[src/rtl/firebird7_in_gate1_tessent_tdr_data_ctrl.sv]
// IJTAG TDR driving the gate1 data-mux stage: select, lock and override data, with capture readback.
// Latency: update register outputs change on the rising edge sampling ue; scan out is retimed on the falling edge.
// Backpressure: none; shift/capture/update act only while ijtag_sel is high, and the lock bit freezes updates until reset.
//
// Ports:
//   ijtag_tck / ijtag_reset        : TCK and asynchronous active-low reset
//   ijtag_sel/ce/se/ue, ijtag_si   : IJTAG access controls and scan in
//   ijtag_so                       : scan out (falling-edge retimed)
//   functional_data_in             : functional data, observed on capture when
//                                    FIREBIRD7_IN_GATE1_TDR_CAPTURE_OBS_EN is defined
//   ijtag_select, ijtag_data_out   : mux select and override data
//   lock_status                    : update register is locked
//
// Register bit map (shift and update register alike):
//   bit 0 = select, bit 1 = lock, bits [L-1:2] = data, with L = WIDTH + 2.
// Build option FIREBIRD7_IN_GATE1_TDR_CAPTURE_OBS_EN: capture loads functional_data_in
// into the data field instead of reading back the programmed override.
module firebird7_in_gate1_tessent_tdr_data_ctrl #(
    parameter int WIDTH = 3
) (
    input  logic             ijtag_tck,
    input  logic             ijtag_reset,
    input  logic             ijtag_sel,
    input  logic             ijtag_ce,
    input  logic             ijtag_se,
    input  logic             ijtag_ue,
    input  logic             ijtag_si,
    output logic             ijtag_so,
    input  logic [WIDTH-1:0] functional_data_in,
    output logic             ijtag_select,
    output logic [WIDTH-1:0] ijtag_data_out,
    output logic             lock_status
);

    localparam int L = WIDTH + 2;

    logic [L-1:0]     sr_q, sr_d;
    logic [L-1:0]     ur_q, ur_d;
    logic             so_q, so_d;
    logic [WIDTH-1:0] cap_data;

`ifdef FIREBIRD7_IN_GATE1_TDR_CAPTURE_OBS_EN
    assign cap_data = functional_data_in;
`else
    // Readback of the programmed override; the functional input stays on the
    // port list so both builds share one footprint.
    logic unused_functional_data;
    assign unused_functional_data = ^functional_data_in;
    assign cap_data = ur_q[L-1:2];
`endif

    always_comb begin
        sr_d = sr_q;
        ur_d = ur_q;
        if (ijtag_sel) begin
            // Capture beats shift if both are ever asserted together.
            if (ijtag_ce) begin
                sr_d = {cap_data, ur_q[1], ur_q[0]};
            end else if (ijtag_se) begin
                sr_d = {ijtag_si, sr_q[L-1:1]};
            end
            // Update takes the pre-edge shift contents; once the lock bit is
            // committed, nothing but reset can change the update register.
            if (ijtag_ue && !ur_q[1]) begin
                ur_d = sr_q;
            end
        end
    end

    assign so_d = sr_q[0];

    always_ff @(posedge ijtag_tck or negedge ijtag_reset) begin
        if (!ijtag_reset) begin
            sr_q <= '0;
            ur_q <= '0;
        end else begin
            sr_q <= sr_d;
            ur_q <= ur_d;
        end
    end

    // Falling-edge retime gives the downstream TDR a half cycle of hold margin.
    always_ff @(negedge ijtag_tck or negedge ijtag_reset) begin
        if (!ijtag_reset) begin
            so_q <= 1'b0;
        end else begin
            so_q <= so_d;
        end
    end

    assign ijtag_so       = so_q;
    assign ijtag_select   = ur_q[0];
    assign lock_status    = ur_q[1];
    assign ijtag_data_out = ur_q[L-1:2];

endmodule

[config.mk]
export PLATFORM = ihp-sg13g2
export DESIGN_NAME = firebird7_in_gate1_tessent_tdr_data_ctrl
export DESIGN_NICKNAME = d
export VERILOG_FILES = /design/src/rtl/firebird7_in_gate1_tessent_tdr_data_ctrl.sv
export SDC_FILE = /design/constraint.sdc
export NUM_CORES = 1
export LEC_CHECK = 0
export ABC_AREA = 1
export BUFFER_PORTS_ARGS = -buffer_cell sg13g2_buf_2
export CORE_AREA = 25 25 88 91
export DETAILED_ROUTE_END_ITERATION = 12
export DIE_AREA = 0 0 113 116
export PLACE_DENSITY_LB_ADDON = 0.08
export SKIP_LAST_GASP = 1
export SLEW_MARGIN = 10
export SYNTH_ARGS = -nofsm -noshare
export SYNTH_HDL_FRONTEND = slang
export SYNTH_SLANG_ARGS = --single-unit
[constraint.sdc]
create_clock -name ijtag_tck -period 0.8 [get_ports ijtag_tck]
set_input_delay 0 -clock ijtag_tck [delete_from_list [all_inputs] [get_ports ijtag_tck]]
set_output_delay 0 -clock ijtag_tck [all_outputs]
set_load 0.02 [all_outputs]
# Word level (Yosys, flattened, before mapping)
# Cells that the tools add are included.
# Widths: inputs -> output; s select.
[totals]
regBits = 11
elab_cells = 10
[classes]
mux = 2
n_reduce_logical = 5
[op_table]
columns = ["op", "count"]
rows = [
  ["$mux 5", 2],
  ["$reduce_and 2->1", 2],
  ["$reduce_bool 2->1", 1],
  ["$logic_and 1x1->1", 1],
  ["$logic_not 1->1", 1],
]

# Depth between registers and ports, before layout
# Gate-level depths: netlist of the first run.
[logic_depth]
depth_word = 3
mapped_depth = 5
depth_no_buf = 5

==> results of run 1 <==
[worst min-delay path: cells and delay by family]
family	cells	cell delay (ps)
compound gates	1	50
buf+inv	1	60
simple gates	1	50
[flip-flops by register name, summed over array words and instances (netlist names)]
signal,flops
ijtag_so,1
sr_q,5
ur_q,5
[worst paths after layout]
| path | endpoint | depth (start not counted) |
|---|---|---|
| max in group asynchronous | ur_q[2] | 3 |
| hold / removal | ur_q[1] | 3 |
| setup reg to reg | ijtag_so | 0 |
| min in group asynchronous | sr_q[4] | 2 |
| hold reg to reg | ur_q[0] | 2 |
| setup / recovery | ijtag_so | 1 |
[repair_timing]
action,in CTS,in global routing
gates resized for setup,1,0
setup buffers,0,0
endpoints found under the setup margin,1,1
[cells by family after synthesis]
| family | Yosys count |
|---|---|
| buffers and inverters | 4 |
| DFF | 11 |
| AOI/OAI and AO/OA | 2 |
| and+or+nand+nor | 47 |
[metal layers]
layer / up-vias / GRT usage / wire, um
Metal1: 241 / - / -
Metal3: 4 / 0.0465 / 1080
Metal5: - / 0 / 0
Metal4: 0 / 0 / 30
Metal2: 188 / 0.0394 / 829
[metrics by stage]
stage          cells  hold slack (ps)  cell area (sq um)   util  setup slack (ps)
2_1_floorplan     64             97.0                924      -               110
3_3_place_gp      80              199               1060  0.265               102
3_5_place_dp      80              197               1060  0.265               101
4_1_cts           84             10.4               1110  0.276             -74.7
5_1_grt           84             8.23               1110  0.276             -99.1
6_report          84             20.0               1110  0.276             -63.7
[cell type report]
cell class / instances / area [sq um]
flip-flops and latches: 11 / 539
fillers: 296 / 2900
multi-input cells: 49 / 363
inverters: 3 / 16.3
clock buffers: 3 / 27.2
clock inverters: 2 / 10.9
repair buffers: 16 / 152
[cells in the mapped netlist]
library cell / count
sg13g2_dfrbpq_1: 11
sg13g2_inv_1: 4
sg13g2_nand2_1: 43
sg13g2_nand3_1: 1
sg13g2_nor2_1: 2
sg13g2_nor2b_1: 1
sg13g2_o21ai_1: 2
[power by group]
part	internal (mW)	total, mW	switching, mW
Sequential	0.765	0.777	0.0113
Combinational	0.0325	0.0717	0.0392
Clock	0.0829	0.216	0.133
Total	0.881	1.06	0.183
==> flow_summary.ini, run 1 <==
[global_routing]
via_count_of_the_first_global_routing_pass = 462
grt_antenna_before_repair = 0
grt_remaining_overflow = 0
global_route.usage.total = 0.0218
grt_first_pass_wirelength_mm = 2.91
grt_start_max_net_pins = 9

[logic_synthesis]
simple_gate_fraction_of_synth_area = 0.373
synthesis.yosys.warnings = 1
synth.yosys.seq_area_share = 0.583
syn_area_sq_um = 924
synth_comb_area_leader = simple AND/OR/NAND/NOR gates
synth_compound_gate_area_share = 0.0196
avgSynthCellArea_sq_um = 14.4
synth_area_leaders = sg13g2_dfrbpq_1, sg13g2_nand2_1, sg13g2_inv_1
synth_nets = 74
synthesized_instance_count = 64
synth.area.mux_share = 0
netlist-cell-type-count = 7
netlist.top_cell.by_area = sg13g2_dfrbpq_1
synth_top_area_frac = 0.583
synthXorXnorAreaFrac = 0
postSynthRegisterBits = 11

[layout]
post_route_cells_drive_above_1_share = 0.179
areaGrowthSynthToFinish_pct = 20.0
antenna_cells = 0
final_common_cell = sg13g2_nand2_1
layout.nets = 95
layout.cells.most_common_list = sg13g2_nand2_1, sg13g2_buf_2, sg13g2_dfrbpq_1, sg13g2_inv_1, sg13g2_buf_1

[detailed_routing]
count_of_tritonroute_iterations_in_the_first_routing_pass = 4
route.final.wire_length_mm = 1.94
average_routed_wire_per_standard_cell_um = 23.1
num_vias = 433
drt_iter0_drc = 21
ant_nets = 0
mean_number_of_vias_per_cell = 5.15
drcViolationCount = 0

[flow_run]
maxCapViolCount = 0

[floorplanning]
initial_core_utilization = 0.230
die_w_um = 113
row_count = 17
fp.dieH_um = 116
num_tap_cells = 0
core_area_sq_um = 4010
design.portCount = 16
die_area_sq_um = 13100

[critical_path]
criticalPathCategory = reg2out
crit_arrival_ps = 860
timing.critical_path.fanout_max = 1
critical_path_required_ps = 800
crit_chain = buf_8
critPathLaunch = ijtag_so
path_buf_inv = 1
critPathMaxStageDelay_ps = 180
crit_path_end_kind = output port
timing.reg2reg.setup_slack_ps = 110
r2r_start = sr_q[0]
cpMaxStageDelayCell = sg13g2_dfrbpq_1
start_kind = flop
cp_top_family = flip-flops

[clocking]
clkSinkCount = 11
cts.clk_slew.worst_paths_ps = 60
post_cts_hold_buffer_count = 0
clk_tree_root_cell = sg13g2_buf_2
cts_max_path_buffers = 2
cts_inserted_buffers = 3
tritoncts_clock_tree = built
htree_levels = 1
clk-insertion-delay-late_ps = 200

[timing]
post_route_skew_ps = 36.5
post_route_setup_slack_ps = -63.7
max-slew-margin-rel = 0.909
number_of_max_fanout_violations_in_the_final_report = 0
slew_violations = 0
rsz0062_at_grt = true
worstMarginPinSlew_ps = 228
tns_ps = -63.7
final_hold_viol_count = 0
final-setup-viol-count = 1

[worst_hold_path]
hold_path_startpoint = ijtag_ue
type_of_the_tightest_min_delay_check = in2reg

[status]
violations = negative setup slack
status = complete, but fails checks

[placed_design]
detail_placement_hpwl_mm = 1.53
place.gp.congestion = 0.499
port_buffers = 12

[pwr]
ir_worst_vdd_v = 0.0179
power.leakage_nw = 181
post-layout-total-power_mw = 1.06
power.density_cell_area_nw_per_um2 = 960
Note: power is estimated with default switching activity, not from simulation.
==> run 2: changes to the inputs <==
==> constraint.sdc (replaced) <==
create_clock -name ijtag_tck -period 0.8 [get_ports ijtag_tck]
set_input_delay 0.04 -clock ijtag_tck [delete_from_list [all_inputs] [get_ports ijtag_tck]]
set_output_delay 0.04 -clock ijtag_tck [all_outputs]
set_load 0.02 [all_outputs]
==> flow_summary.ini, run 2 (synthesis results as in run 1) <==
[timing]
final_hold_viol_count = 0
post_route_setup_slack_ps = -107
worstMarginPinSlew_ps = 230
final-setup-viol-count = 1
rsz0062_at_grt = true
post_route_skew_ps = 35.5
max-slew-margin-rel = 0.908
number_of_max_fanout_violations_in_the_final_report = 0
slew_violations = 0

[global_routing]
global_route.usage.total = 0.0220
grt_remaining_overflow = 0
grt_antenna_before_repair = 0
grt_first_pass_wirelength_mm = 3.01
grt_start_max_net_pins = 9
via_count_of_the_first_global_routing_pass = 471

[clocking]
cts_max_path_buffers = 2
clkSinkCount = 11
htree_levels = 1
tritoncts_clock_tree = built
clk_tree_root_cell = sg13g2_buf_2
cts_inserted_buffers = 3
postCtsSetupBuffers = 0
clk-insertion-delay-late_ps = 200
cts.clk_slew.worst_paths_ps = 80

[detailed_routing]
average_routed_wire_per_standard_cell_um = 23.7
drcViolationCount = 0
mean_number_of_vias_per_cell = 5.22
route.final.wire_length_mm = 1.96
count_of_tritonroute_iterations_in_the_first_routing_pass = 4
drt_iter0_drc = 31
num_vias = 433
ant_nets = 0

[critical_path]
critPathMaxStageDelay_ps = 180
start_kind = flop
critical_path_required_ps = 760
crit_arrival_ps = 870
cp_top_family = flip-flops
timing.critical_path.fanout_max = 1
cpMaxStageDelayCell = sg13g2_dfrbpq_1
path_buf_inv = 1
criticalPathCategory = reg2out
crit_chain = buf_8
crit_path_end_kind = output port

[floorplanning]
num_tap_cells = 0
core_area_sq_um = 4010
die_area_sq_um = 13100
fp.dieH_um = 116
die_w_um = 113
row_count = 17
initial_core_utilization = 0.230
design.portCount = 16

[layout]
layout.cells.most_common_list = sg13g2_nand2_1, sg13g2_buf_2, sg13g2_dfrbpq_1, sg13g2_inv_1, sg13g2_buf_1
final_common_cell = sg13g2_nand2_1
utilization = 0.275
antenna_cells = 0
areaGrowthSynthToFinish_pct = 19.3
post_route_cells_drive_above_1_share = 0.181
layout.nets = 94
layout_cell_area_excl_fill_sq_um = 1100

[pwr]
ir_worst_vdd_v = 0.00187
power.density_cell_area_nw_per_um2 = 970
power.leakage_nw = 183

[status]
status = complete, but fails checks
violations = negative setup slack

[placed_design]
detail_placement_hpwl_mm = 1.50
port_buffers = 12
dpl-instance-area_sq_um = 1050
place.gp.congestion = 0.499

[worst_hold_path]
type_of_the_tightest_min_delay_check = in2reg

[flow_run]
maxCapViolCount = 0
-- run 2: cell count changes in the layout (fill, tap and decap cells not counted), sizes merged --
| cell | before | now |
|---|---|---|
| buf | 19 | 18 |
-- run 2: area by class of cell --
| cell class | count | area, sq um |
|---|---|---|
| inverters | 3 | 16.3 |
| clock buffers | 3 | 27.2 |
| fillers | 292 | 2910 |
| multi-input cells | 49 | 363 |
| clock inverters | 2 | 10.9 |
| repair buffers | 15 | 145 |
| flip-flops and latches | 11 | 539 |
-- run 2: routing by layer --
| metal | vias up | GRT usage | wire [um] |
|---|---|---|---|
| Metal1 | 241 | - | - |
| Metal2 | 184 | 0.0464 | 882 |
| Metal3 | 8 | 0.0417 | 1030 |
| Metal4 | 0 | 0 | 47 |
| Metal5 | - | 0 | 0 |
-- run 2: power breakdown --
part           total [mW]  internal (mW)  switching, mW
Sequential          0.777          0.765         0.0118
Combinational      0.0708         0.0318         0.0389
Clock               0.221         0.0831          0.138
Total                1.07          0.880          0.189
-- run 2: worst paths after layout --
check                           slack (ps)  cells past startpoint        to         from
worst max register to register         110                      0  ijtag_so      sr_q[0]
worst min register to register         300                      2   ur_q[0]      sr_q[0]
max in group asynchronous              330                      1  ijtag_so  ijtag_reset
worst max-delay path                  -110                      1  ijtag_so     ijtag_so
min in group asynchronous               70                      1   ur_q[1]  ijtag_reset
worst min-delay path                    40                      3   ur_q[1]     ijtag_ue
-- run 2: repair_timing --
item / CTS / global route
resized for setup: 1 / 0
hold buffers: 0 / 0
gates cloned: 0 / 0
endpoints found under the setup margin: 1 / 1
-- run 2: through the flow --
stage	power [mW]	hold slack, ps	setup WS [ps]	TNS, ps	instances
finish	1.07	44.9	-107	-107	83
floorplan	0.827	137	110	0	64
global route	1.11	51.8	-134	-134	83
detailed placement	0.865	239	97.0	0	79
global placement	0.866	240	99.1	0	79
CTS	1.08	43.4	-118	-118	83
